===== src/rtl/router_pkg.sv =====
// Shared types and constants for the router ingress path.
package router_pkg;
  localparam int         NUM_PORTS    = 3;
  localparam logic [1:0] ADDR_INVALID = 2'd3;
  localparam logic [5:0] MAX_PAYLOAD  = 6'd63;

  // Header byte layout: [7:2] payload length, [1:0] destination
  typedef struct packed {
    logic [5:0] len;
    logic [1:0] addr;
  } hdr_t;

  typedef enum logic [2:0] {
    DECODE, WAIT_EMPTY, LOAD_FIRST, LOAD_DATA, CHECK_PARITY, DROP
  } state_e;

  // Per-port status lookup; the invalid address never selects a FIFO
  function automatic logic port_sel(input logic [NUM_PORTS-1:0] v, input logic [1:0] a);
    case (a)
      2'd0:    return v[0];
      2'd1:    return v[1];
      2'd2:    return v[2];
      default: return 1'b0;
    endcase
  endfunction

  function automatic logic [NUM_PORTS-1:0] port_onehot(input logic [1:0] a);
    case (a)
      2'd0:    return 3'b001;
      2'd1:    return 3'b010;
      2'd2:    return 3'b100;
      default: return 3'b000;
    endcase
  endfunction
endpackage


===== src/rtl/router_parity.sv =====
// Running XOR of packet bytes; clear wins over enable.
module router_parity (
  input  logic       clk,
  input  logic       reset,
  input  logic       clear,
  input  logic       en,
  input  logic [7:0] din,
  output logic [7:0] parity
);
  logic [7:0] par_q, par_d;

  always_comb begin
    par_d = par_q;
    if (clear)   par_d = 8'h00;
    else if (en) par_d = par_q ^ din;
  end

  always_ff @(posedge clk) begin
    if (reset) par_q <= 8'h00;
    else       par_q <= par_d;
  end

  assign parity = par_q;
endmodule


===== src/rtl/router_ingress.sv =====
// Router ingress: decodes header, streams packet into the selected output FIFO, checks parity.
// Optional length check enabled by defining ROUTER_INGRESS_LEN_CHECK_EN.
module router_ingress
  import router_pkg::*;
(
  input  logic                 clk,
  input  logic                 reset,
  input  logic [7:0]           data_in,
  input  logic                 pkt_valid,
  input  logic [NUM_PORTS-1:0] fifo_full,
  input  logic [NUM_PORTS-1:0] fifo_empty,
  input  logic [NUM_PORTS-1:0] soft_reset,
  output logic [7:0]           dout,
  output logic [NUM_PORTS-1:0] write_enb,
  output logic                 lfd_state,
  output logic                 busy,
  output logic                 parity_done,
  output logic                 err,
  output logic                 len_err
);
  state_e               state_q, state_d;
  hdr_t                 hdr_q, hdr_d;
  logic [1:0]           addr_q, addr_d;
  logic [7:0]           rx_parity_q, rx_parity_d;
  logic [7:0]           dout_q, dout_d;
  logic [NUM_PORTS-1:0] we_q, we_d;
  logic                 lfd_q, lfd_d, pdone_q, pdone_d, err_q, err_d;
  logic                 par_clr, par_en;
  logic [7:0]           par_din, par_out;
  logic                 wr, wr_lfd;
  logic [7:0]           wr_byte;
  logic                 sel_full, sel_empty, sel_srst;

  assign sel_full  = port_sel(fifo_full,  addr_q);
  assign sel_empty = port_sel(fifo_empty, addr_q);
  assign sel_srst  = port_sel(soft_reset, addr_q);

  always_comb begin
    case (state_q)
      WAIT_EMPTY, LOAD_FIRST, CHECK_PARITY: busy = 1'b1;
      LOAD_DATA:                            busy = sel_full;
      default:                              busy = 1'b0;
    endcase
  end

`ifdef ROUTER_INGRESS_LEN_CHECK_EN
  logic [5:0] cnt_q, cnt_d;
  logic       len_err_q, len_err_d;
`endif

  always_comb begin
    state_d     = state_q;
    hdr_d       = hdr_q;
    addr_d      = addr_q;
    rx_parity_d = rx_parity_q;
    err_d       = err_q;
    pdone_d     = 1'b0;
    wr          = 1'b0;
    wr_lfd      = 1'b0;
    wr_byte     = data_in;
    par_clr     = 1'b0;
    par_en      = 1'b0;
    par_din     = data_in;
`ifdef ROUTER_INGRESS_LEN_CHECK_EN
    cnt_d       = cnt_q;
    len_err_d   = len_err_q;
`endif
    case (state_q)
      DECODE: if (pkt_valid) begin
        hdr_d   = data_in;
        addr_d  = data_in[1:0];
        par_clr = 1'b1;
        err_d   = 1'b0;
`ifdef ROUTER_INGRESS_LEN_CHECK_EN
        cnt_d     = 6'd0;
        len_err_d = 1'b0;
`endif
        if (data_in[1:0] == ADDR_INVALID)           state_d = DROP;
        else if (port_sel(fifo_empty, data_in[1:0])) state_d = LOAD_FIRST;
        else                                         state_d = WAIT_EMPTY;
      end
      WAIT_EMPTY: begin
        if (sel_srst)       state_d = pkt_valid ? DROP : DECODE;
        else if (sel_empty) state_d = LOAD_FIRST;
      end
      LOAD_FIRST: begin
        if (sel_srst) state_d = pkt_valid ? DROP : DECODE;
        else begin
          wr      = 1'b1;
          wr_lfd  = 1'b1;
          wr_byte = hdr_q;
          par_en  = 1'b1;
          par_din = hdr_q;
          state_d = LOAD_DATA;
        end
      end
      LOAD_DATA: begin
        if (sel_srst) state_d = pkt_valid ? DROP : DECODE;
        else if (!sel_full) begin
          wr = 1'b1;
          if (pkt_valid) begin
            par_en = 1'b1;
`ifdef ROUTER_INGRESS_LEN_CHECK_EN
            if (cnt_q != MAX_PAYLOAD) cnt_d = cnt_q + 6'd1;
`endif
          end else begin
            // pkt_valid low marks the trailing parity byte
            rx_parity_d = data_in;
            state_d     = CHECK_PARITY;
          end
        end
      end
      CHECK_PARITY: begin
        err_d   = (rx_parity_q != par_out);
        pdone_d = 1'b1;
`ifdef ROUTER_INGRESS_LEN_CHECK_EN
        len_err_d = (cnt_q != hdr_q.len);
`endif
        state_d = DECODE;
      end
      DROP:    if (!pkt_valid) state_d = DECODE;
      default: state_d = DECODE;
    endcase
    we_d   = wr ? port_onehot(addr_q) : '0;
    dout_d = wr ? wr_byte : dout_q;
    lfd_d  = wr & wr_lfd;
  end

  always_ff @(posedge clk) begin
    if (reset) begin
      state_q     <= DECODE;
      hdr_q       <= '0;
      addr_q      <= 2'd0;
      rx_parity_q <= 8'h00;
      dout_q      <= 8'h00;
      we_q        <= '0;
      lfd_q       <= 1'b0;
      pdone_q     <= 1'b0;
      err_q       <= 1'b0;
    end else begin
      state_q     <= state_d;
      hdr_q       <= hdr_d;
      addr_q      <= addr_d;
      rx_parity_q <= rx_parity_d;
      dout_q      <= dout_d;
      we_q        <= we_d;
      lfd_q       <= lfd_d;
      pdone_q     <= pdone_d;
      err_q       <= err_d;
    end
  end

`ifdef ROUTER_INGRESS_LEN_CHECK_EN
  always_ff @(posedge clk) begin
    if (reset) begin
      cnt_q     <= 6'd0;
      len_err_q <= 1'b0;
    end else begin
      cnt_q     <= cnt_d;
      len_err_q <= len_err_d;
    end
  end
  assign len_err = len_err_q;
`else
  assign len_err = 1'b0;
`endif

  router_parity u_parity (
    .clk    (clk),
    .reset  (reset),
    .clear  (par_clr),
    .en     (par_en),
    .din    (par_din),
    .parity (par_out)
  );

  assign dout        = dout_q;
  assign write_enb   = we_q;
  assign lfd_state   = lfd_q;
  assign parity_done = pdone_q;
  assign err         = err_q;
endmodule


===== config.mk =====
export PLATFORM = asap7
export DESIGN_NAME = router_ingress
export DESIGN_NICKNAME = d
export VERILOG_FILES = /design/src/rtl/router_pkg.sv /design/src/rtl/router_parity.sv /design/src/rtl/router_ingress.sv
export SDC_FILE = /design/constraint.sdc
export NUM_CORES = 1
export LEC_CHECK = 0
export ABC_CLOCK_PERIOD_IN_PS = 245
export BUFFER_PORTS_ARGS = -buffer_cell BUFx2_ASAP7_75t_R
export CAP_MARGIN = 10
export CORE_MARGIN = 1
export CORE_UTILIZATION = 45
export CORNER = BC
export DETAILED_ROUTE_END_ITERATION = 16
export MAX_ROUTING_LAYER = M5
export PLACE_DENSITY_LB_ADDON = 0.25
export SYNTH_ARGS = -nofsm -noshare
export SYNTH_HDL_FRONTEND = slang
export SYNTH_SLANG_ARGS = --single-unit

===== constraint.sdc =====
# times in ps, capacitances in fF
create_clock -name clk -period 245 [get_ports clk]
set_clock_uncertainty 15 [all_clocks]
set_input_delay 24.5 -clock clk [delete_from_list [all_inputs] [get_ports clk]]
set_output_delay 24.5 -clock clk [all_outputs]
set_load 1 [all_outputs]

==> impl_metrics.csv, run 1 <==
group,metric,value,unit
setup_path,crit_path_max_fanout,6,
die,die_w,11.0,µm
power,p_leak,26.6,nW
power,p_total,0.00117,W
cts,clock_latency,41,ps
setup_path,worstSetupPathType,"register to primary output",
yosys,syn_inst,293,
power,ir_drop,5.98,mV
die,initial_core_util,46.9,%
drt,drc,0,
drt,wl_per_cell,1.79,µm
sta,slew_headroom,75.7,%
global_route,grt_overflow,0,
final_layout,syn_to_final_growth,16.6,%
setup_path,rrSetupSlack,7,ps
setup_path,arrival,201,ps
setup_path,rr_startpoint,"addr_q[0]$_SDFFE_PP0P_",
drt,drt_wl_total,728,µm
setup_path,crit_chain,"AND2x4 > AO21x2 > AO21x1 > OA21x2 > OA21x2 > BUFx3",
placed_design,gp_congestion,0.591,
die,io-pin-count,36,
sta,drv_slew,0,
die,die_area,120,µm²
cts,clockBufferDepth,2,
global_route,grt_start_max_net_pins,31,
setup_path,r2r_cells,7,
final_layout,nets,363,
yosys,yosys_warnings,1,
cts,clkSinkCount,41,
cts,cts_tree,"done",
cts,cts_buffers,5,
setup_path,crit_path_top_delay_cell,"DFFHQNx2",
setup_path,worstReg2RegEnd,"rx_parity_q[4]$_SDFFE_PP0P_",
setup_path,critPathRequiredTime,206,ps
setup_path,cpPeakStageDelay,57,ps
die,rows,32,
hold_path,hold_start,"data_in[4]",
sta,fin_tns_setup,0,ps
drt,vias_per_cell,6.82,
hold_path,whs_endpoint,"hdr_q[4]$_SDFFE_PP0P_",
status,status,"completed",
sta,setup_viol,0,
cts,cts-root-buf,"BUFx2",
sta,period_share,98.2,%
placed_design,hpwl,538,µm
setup_path,setup.worst_path.start_class,"register",
hold_path,hold_class,"primary input to register",
sta,layout_min_cycle_time,241,ps
placed_design,io_buffers,34,
yosys,synth.net_count,313,
drt,first_iter_violations,65,
sta,final-hold-violation-count,0,
global_route,grt_usage,9.76,%
sta,worstMarginPinSlew,77.7,ps
yosys,synthesis.area,36.1,µm²
yosys,syn_avg_cell_area,0.123,µm²
sta,fmax,4160,MHz
yosys,yosys_register_bits,41,
sta,rsz0062_at_grt,"yes",
setup_path,critPathCaptureType,"primary output",
hold_path,holdPathStages,3,
power,p_per_area,27900,nW/µm²
global_route,grt_pass1_vias,2493,
yosys,ys_types,31,
die,die_h,11.0,µm
drt,firstDrtPassIters,3,
final_layout,diodes,0,
drt,drt.antenna.violating_nets,0,
yosys,yosysSeqAreaShare,33.1,%
final_layout,layout-drive-gt1-share,42.9,%
flow_run,max_cap_viol_count,0,
drt,num_vias,2774,
cts,path_clk_slew,29,ps
global_route,grt_pass1_wl,1.18,mm
setup_path,crit_top_cell,"OA21x2",
cts,h-tree-depth,2,
die,coreArea,77.0,µm²
-- final cells by class --
| class | count | area [µm²] |
|---|---|---|
| inverter | 36 | 1.60 |
| tie | 1 | 0.0437 |
| fill | 445 | 34.9 |
| timing repair buffer | 66 | 5.25 |
| tap | 64 | 1.87 |
| multi-input combinational | 192 | 20.4 |
| clock buffer | 7 | 0.919 |
| sequential | 41 | 12.0 |
-- kinds of logic (layout without fill, tap and decap cells) --
logic type	Yosys count	in the layout	synth area share (%)
buf+inv	59	109	10.1
flops	41	41	33.1
simple gates	89	89	23.1
compound gates	95	95	30.0
xor+xnor	8	8	3.56
other cells	1	1	0.121
-- flip-flops by register name, summed over array words and instances, names as in the netlist --
name / cells
dout: 8
write_enb: 3
hdr_q: 6
parity_done: 1
err: 1
u_parity.parity: 8
state_q: 3
lfd_state: 1
rx_parity_q: 8
addr_q: 2
-- worst max path at each step --
stage / from / endpoint / cells past startpoint / slack (ps)
6_report: addr_q[0]$_SDFFE_PP0P_ / busy / 6 / 4
5_1_grt: addr_q[0]$_SDFFE_PP0P_ / busy / 6 / -0.8
4_1_cts: addr_q[0]$_SDFFE_PP0P_ / busy / 6 / 0.7
3_5_place_dp: addr_q[0]$_SDFFE_PP0P_ / rx_parity_q[4]$_SDFFE_PP0P_ / 7 / 7
3_3_place_gp: addr_q[0]$_SDFFE_PP0P_ / dout[2]$_SDFFE_PP0P_ / 7 / 11
2_1_floorplan: addr_q[0]$_SDFFE_PP0P_ / rx_parity_q[7]$_SDFFE_PP0P_ / 9 / 14
-- through the flow --
| stage | worst slack [ps] | cells | cell area [µm²] | hold slack [ps] | util, % |
|---|---|---|---|---|---|
| 2_1_floorplan | 13.9 | 293 | 36.1 | 4.76 | - |
| 3_3_place_gp | 10.5 | 382 | 39.6 | 23.9 | 51.5 |
| 3_5_place_dp | 6.76 | 382 | 39.6 | 24.1 | 51.5 |
| 4_1_cts | 0.653 | 404 | 41.8 | 1.20 | 54.3 |
| 5_1_grt | -0.766 | 407 | 42.1 | 1.58 | 54.7 |
| 6_report | 4.41 | 407 | 42.1 | 2.99 | 54.7 |
-- metal layers --
| layer | routed length (µm) | track usage [%] |
|---|---|---|
| M2 | 317 | 18.5 |
| M4 | 63 | 1.83 |
| M5 | 17 | 2.10 |
| M6 | 0 | - |
| M7 | 0 | - |
| M3 | 330 | 14.1 |
-- critical path, delay by kind of cell, from the launching register on --
family	cells	cell delay, ps
AOI/OAI and AO/OA	4	72
DFF	1	57
and+or+nand+nor	1	19
buffers and inverters	1	12
-- what timing repair did --
action,CTS,global route
setup endpoints to repair,1,1
setup buffers,3,2
hold endpoints to repair,26,2
resized for setup,5,2
hold buffers,12,1
pin swaps,2,0
-- Yosys cell counts (all sizes together) --
| master | n | area share [%] |
|---|---|---|
| OR5 | 9 | 2.9 |
| AO21 | 24 | 5.9 |
| AO211 | 3 | 1.9 |
| OA211 | 29 | 9.4 |
| AO22 | 1 | 0.36 |
| INV | 36 | 4.4 |
| AND3 | 22 | 5.3 |
| BUF | 23 | 5.7 |
| OR3 | 9 | 2.2 |
| AOI21 | 15 | 4.8 |
| AND4 | 4 | 1.1 |
| DFFHQN | 41 | 33 |
| AOI211 | 1 | 0.48 |
| OA21 | 10 | 2.8 |
| OR4 | 2 | 0.57 |
| AO221 | 1 | 0.40 |
| OR2 | 10 | 2.4 |
| AND2 | 7 | 2.0 |
| NOR2 | 2 | 0.48 |
| TIELO | 1 | 0.12 |
| NOR3 | 1 | 0.44 |
| NAND2 | 23 | 5.6 |
| XOR2 | 8 | 3.6 |
| OAI21 | 10 | 3.2 |
| AOI221 | 1 | 0.57 |
-- cells in the final DEF (no fill, tap or decap), types with 4 or more instances in the layout --
cell / synthesis / final
BUFx2: 16 / 51
DFFHQNx1: 41 / 40
INVx1: 35 / 34
OA211x2: 29 / 29
NAND2x1: 23 / 23
AO21x1: 21 / 21
AND3x1: 22 / 21
BUFx3: 4 / 17
AOI21x1: 15 / 15
OA21x2: 10 / 10
OR2x2: 10 / 10
OAI21x1: 10 / 10
OR3x1: 9 / 9
OR5x1: 9 / 9
XOR2x2: 8 / 8
AND2x2: 5 / 5
AND4x1: 4 / 4
-- power by group --
| group | internal (W) | total (W) | switching (W) |
|---|---|---|---|
| logic | 0.000293 | 0.000603 | 0.000310 |
| clock network | 0.0000918 | 0.000179 | 0.0000873 |
| registers | 0.000352 | 0.000392 | 0.0000397 |
| total | 0.000738 | 0.00117 | 0.000437 |
Power figures use the tool's default switching activity.
==> run 2, diff against run 1 <==
Settings changed: CORE_UTILIZATION 45 to 30.
==> impl_metrics.csv, run 2 (synthesized netlist as in run 1, its figures left out) <==
group,metric,value,unit
final_layout,final_cell_mix,"BUFx2, DFFHQNx1, INVx1, OA211x2, NAND2x1",
sta,worstMarginPinSlew,80.3,ps
final_layout,syn_to_final_growth,21.2,%
sta,fin_tns_setup,-0.159,ps
setup_path,setup.worst_path.start_class,"register",
final_layout,layout-drive-gt1-share,43.6,%
hold_path,whs_endpoint,"state_q[0]$_SDFFE_PP0P_",
drt,vias_per_cell,6.45,
cts,h-tree-depth,2,
die,coreArea,118,µm²
power,p_leak,27.5,nW
cts,clkSinkCount,41,
power,p_sw,0.000461,W
die,die_w,13.0,µm
die,io-pin-count,36,
placed_design,gp_congestion,0.579,
drt,drt_wl_total,805,µm
hold_path,hold_start,"reset",
die,initial_core_util,30.6,%
final_layout,nets,372,
power,clock_power_share,17.5,%
power,pwr-share-seq,31.5,%
final_layout,stdcell_count,433,
setup_path,crit_path_max_fanout,4,
drt,dr_wl_m3,382,µm
placed_design,io_buffers,34,
sta,rsz0062_at_grt,"yes",
drt,wl_per_cell,1.86,µm
setup_path,worstSetupPathType,"register to primary output",
final_layout,multi_input_area,20.5,µm²
drt,firstDrtPassIters,3,
drt,drt.antenna.violating_nets,0,
setup_path,critPathRequiredTime,206,ps
global_route,grt_overflow,0,
drt,first_iter_violations,47,
sta,slew_headroom,74.9,%
global_route,grt_start_max_net_pins,31,
setup_path,cpPeakStageDelay,47,ps
placed_design,pre_cts_ws,10.5,ps
hold_path,hold_class,"primary input to register",
sta,final-hold-violation-count,0,
drt,top_layer_used,"M5",
die,die_h,13.0,µm
final_layout,final_common_cell,"BUFx2",
die,rows,40,
sta,layout_min_cycle_time,245,ps
placed_design,dp_cells,400,
setup_path,crit_path_top_delay_cell,"DFFHQNx1",
hold_path,holdPathStages,4,
cts,path_clk_slew,22,ps
setup_path,rrSetupSlack,5,ps
sta,holdWs,1.45,ps
power,switching_share,37.5,%
sta,period_share,100,%
power,p_per_area,28100,nW/µm²
drt,wl_m4,64,µm
final_layout,fill_cells,611,
sta,fmax,4080,MHz
drt,num_vias,2792,
power,internal-power,0.000768,W
global_route,grt_usage,7.68,%
setup_path,arrival,206,ps
power,p_comb_share,51.0,%
placed_design,hpwl,575,µm
sta,drv_slew,0,
sta,setup_viol,1,
sta,setup_ws,-0.159,ps
global_route,grt_pass1_vias,2618,
setup_path,worstReg2RegEnd,"u_parity.parity[7]$_SDFFE_PP0P_",
setup_path,crit_chain,"BUFx3 > AND2x4 > AO21x2 > AO21x1 > OA21x2 > OA21x2 > BUFx3",
power,p_total,0.00123,W
cts,cts_tree,"done",
cts,cts-root-buf,"BUFx4",
flow_run,max_cap_viol_count,0,
drt,drc,0,
setup_path,rr_startpoint,"addr_q[0]$_SDFFE_PP0P_",
drt,routedLengthm2,341,µm
final_layout,seqCellArea,12.0,µm²
status,status,"finished, violations left",
cts,clockBufferDepth,2,
power,ir_drop,6.54,mV
setup_path,critPathCaptureType,"primary output",
status,violations,"setup timing",
cts,cts_buffers,5,
cts,clock_latency,44,ps
global_route,grt_pass1_wl,1.27,mm
setup_path,r2r_cells,9,
die,die_area,168,µm²
final_layout,diodes,0,
-- run 2: power by group through the flow --
| stage | clock network, W | logic (W) | registers, W |
|---|---|---|---|
| floorplan | 0 | 0.000497 | 0.000393 |
| global placement | 0 | 0.000590 | 0.000400 |
| detailed placement | 0 | 0.000591 | 0.000400 |
| CTS | 0.000217 | 0.000624 | 0.000388 |
| global route | 0.000224 | 0.000657 | 0.000391 |
| finish | 0.000215 | 0.000626 | 0.000387 |
-- run 2: through the flow --
step / area [µm²] / util (%)
floorplan: 36.1 / -
global placement: 40.3 / 34.2
detailed placement: 40.3 / 34.2
CTS: 43.4 / 36.9
global route: 43.7 / 37.1
finish: 43.7 / 37.1
-- run 2: repair_timing --
item | CTS | global route
hold endpoints to repair | 26 | 4
setup buffers | 5 | 0
setup endpoints to repair | 1 | 12
cloned | 1 | 0
hold buffers | 16 | 3
pin swaps | 2 | 1
resized for setup | 2 | 3
-- run 2: cell type report --
type                            count  area share, %
Multi-Input combinational cell    193           46.9
Clock buffer                        6           2.17
Tie cell                            1          0.100
Inverter                           36           3.63
Tap cell                           80           5.33
Clock inverter                      2          0.967
Sequential cell                    41           27.3
Timing Repair Buffer               74           13.5
-- run 2: worst max-delay path: cells and delay by family (launching register included) --
kind                   cells  cell delay, ps
and+or+nand+nor            1              12
DFF                        1              47
buffers and inverters      2              31
AOI/OAI and AO/OA          4              70
-- run 2: worst max-delay path by stage --
| stage | from | end | cells after the start |
|---|---|---|---|
| final | addr_q[0]$_SDFFE_PP0P_ | busy | 7 |
| after global routing | addr_q[0]$_SDFFE_PP0P_ | busy | 7 |
| after CTS | addr_q[0]$_SDFFE_PP0P_ | busy | 7 |
| after detailed placement | addr_q[0]$_SDFFE_PP0P_ | rx_parity_q[5]$_SDFFE_PP0P_ | 8 |
| after global placement | addr_q[0]$_SDFFE_PP0P_ | u_parity.parity[2]$_SDFFE_PP0P_ | 7 |
| after floorplan | addr_q[0]$_SDFFE_PP0P_ | rx_parity_q[7]$_SDFFE_PP0P_ | 9 |
-- run 2: layer usage --
metal / global-route usage, % / up-vias
M4: 1.46 / 19
M5: 1.29 / 0
M7: - / -
M1: - / 1141
M2: 14.1 / 1503
M6: - / 0
M3: 11.8 / 129
==> run 3, diff against run 2 <==
Settings changed: REMOVE_ABC_BUFFERS set to 1.
==> impl_metrics.csv, run 3 (synthesized netlist as in run 1, its figures left out) <==
group,metric,value,unit
status,status,"completed",
power,internal-power,0.000716,W
die,die_area,168,µm²
global_route,grt_usage,7.49,%
global_route,grt_pass1_wl,1.24,mm
cts,cts-root-buf,"BUFx4",
drt,first_iter_violations,23,
cts,clkSinkCount,41,
power,p_leak,26.9,nW
die,rows,40,
sta,slew_headroom,75.9,%
drt,firstDrtPassIters,3,
power,pwr-share-seq,33.2,%
power,p_total,0.00117,W
power,ir_drop,10.2,mV
power,switching_share,38.6,%
setup_path,arrival,204,ps
drt,drc,0,
setup_path,worstSetupPathType,"register to primary output",
setup_path,critPathCaptureType,"primary output",
final_layout,layout-drive-gt1-share,42.9,%
cts,cts_tree,"done",
die,die_h,13.0,µm
hold_path,hold_class,"primary input to register",
drt,drt.antenna.violating_nets,0,
sta,setup_ws,1.39,ps
setup_path,crit_start,"addr_q[0]$_SDFFE_PP0P_",
sta,layout_min_cycle_time,244,ps
cts,h-tree-depth,2,
flow_run,max_cap_viol_count,0,
final_layout,syn_to_final_growth,18.9,%
sta,period_share,99.4,%
drt,wl_per_cell,1.84,µm
global_route,grt_pass1_vias,2596,
sta,drv_slew,0,
placed_design,dp_cells,400,
sta,fin_tns_setup,0,ps
cts,path_clk_slew,21,ps
sta,worstMarginPinSlew,77.2,ps
power,clock_power_share,13.1,%
global_route,grt_overflow,0,
final_layout,stdcell_count,430,
cts,clock_latency,44,ps
sta,final-hold-violation-count,0,
global_route,grt_start_max_net_pins,34,
die,die_w,13.0,µm
drt,vias_per_cell,6.58,
power,p_comb_share,53.7,%
placed_design,io_buffers,34,
die,io-pin-count,36,
hold_path,hold_start,"data_in[2]",
placed_design,gp_congestion,0.602,
final_layout,final_cell_mix,"BUFx2, DFFHQNx1, INVx1, OA211x2, NAND2x1",
setup_path,critPathRequiredTime,206,ps
die,coreArea,118,µm²
final_layout,final_common_cell,"BUFx2",
final_layout,final_core_util,36.4,%
final_layout,nets,369,
final_layout,diodes,0,
sta,fmax,4100,MHz
drt,num_vias,2831,
cts,cts_buffers,5,
sta,rsz0062_at_grt,"yes",
drt,drt_wl_total,792,µm
setup_path,rr_startpoint,"addr_q[0]$_SDFFE_PP0P_",
power,p_per_area,27200,nW/µm²
placed_design,hpwl,560,µm
sta,setup_viol,0,
cts,clockBufferDepth,2,
placed_design,pre_cts_ws,8.85,ps
setup_path,setup.worst_path.start_class,"register",
setup_path,crit_path_max_fanout,4,
power,p_sw,0.000450,W
die,initial_core_util,30.6,%
==> run 3: power groups by stage <==
| stage | logic, W | clock network (W) | registers (W) |
|---|---|---|---|
| final | 0.000625 | 0.000153 | 0.000387 |
| after detailed placement | 0.000589 | 0 | 0.000400 |
| after CTS | 0.000618 | 0.000155 | 0.000388 |
| after global routing | 0.000655 | 0.000161 | 0.000390 |
| after global placement | 0.000587 | 0 | 0.000399 |
| after floorplan | 0.000412 | 0 | 0.000438 |
==> run 3: worst paths after layout <==
path | end | slack, ps | depth (start not counted)
worst min-delay path | hdr_q[2]$_SDFFE_PP0P_ | 0.2 | 3
worst max-delay path | busy | 1 | 7
worst max register to register | u_parity.parity[4]$_SDFFE_PP0P_ | 10 | 8
worst min register to register | dout[6]$_SDFFE_PP0P_ | 36 | 2
==> run 3: per-layer routing <==
layer / routed length (µm) / vias to the layer above / GRT usage [%] / part of all wire (%)
M5: 24 / 0 / 1.78 / 3.0
M6: 0 / 0 / - / 0
M2: 331 / 1549 / 12.8 / 42
M7: 0 / - / - / 0
M3: 384 / 122 / 11.9 / 48
M4: 53 / 25 / 1.39 / 6.7
M1: - / 1135 / - / -
==> run 3: area by class of cell <==
| class | count | area (µm²) |
|---|---|---|
| Timing Repair Buffer | 71 | 5.70 |
| Inverter | 36 | 1.59 |
| Fill cell | 586 | 74.9 |
| Multi-Input combinational cell | 193 | 20.5 |
| Clock inverter | 2 | 0.175 |
| Clock buffer | 6 | 0.583 |
| Tap cell | 80 | 2.33 |
| Sequential cell | 41 | 12.0 |
| Tie cell | 1 | 0.0437 |
==> run 3: critical path, stage by stage, from the launching register on <==
cell and delay [ps]:
DFFHQNx1 45, BUFx3 19, AND2x4 12, AO21x2 19, AO21x1 18, OA21x2 18
OA21x2 17, BUFx3 13
==> run 3: timing repair <==
action	4_1_cts	5_1_grt
setup buffers	5	2
cloned	0	1
hold buffers	13	1
endpoints found under the setup margin	1	8
hold endpoints to repair	26	2
resized for setup	3	0
pin swaps	2	1
==> run 3: through the flow <==
| stage | hold slack (ps) | area, µm² |
|---|---|---|
| 2_1_floorplan | 4.76 | 34.0 |
| 3_3_place_gp | 23.4 | 40.3 |
| 3_5_place_dp | 23.4 | 40.3 |
| 4_1_cts | 0.0722 | 42.6 |
| 5_1_grt | 0.549 | 42.9 |
| 6_report | 0.224 | 42.9 |
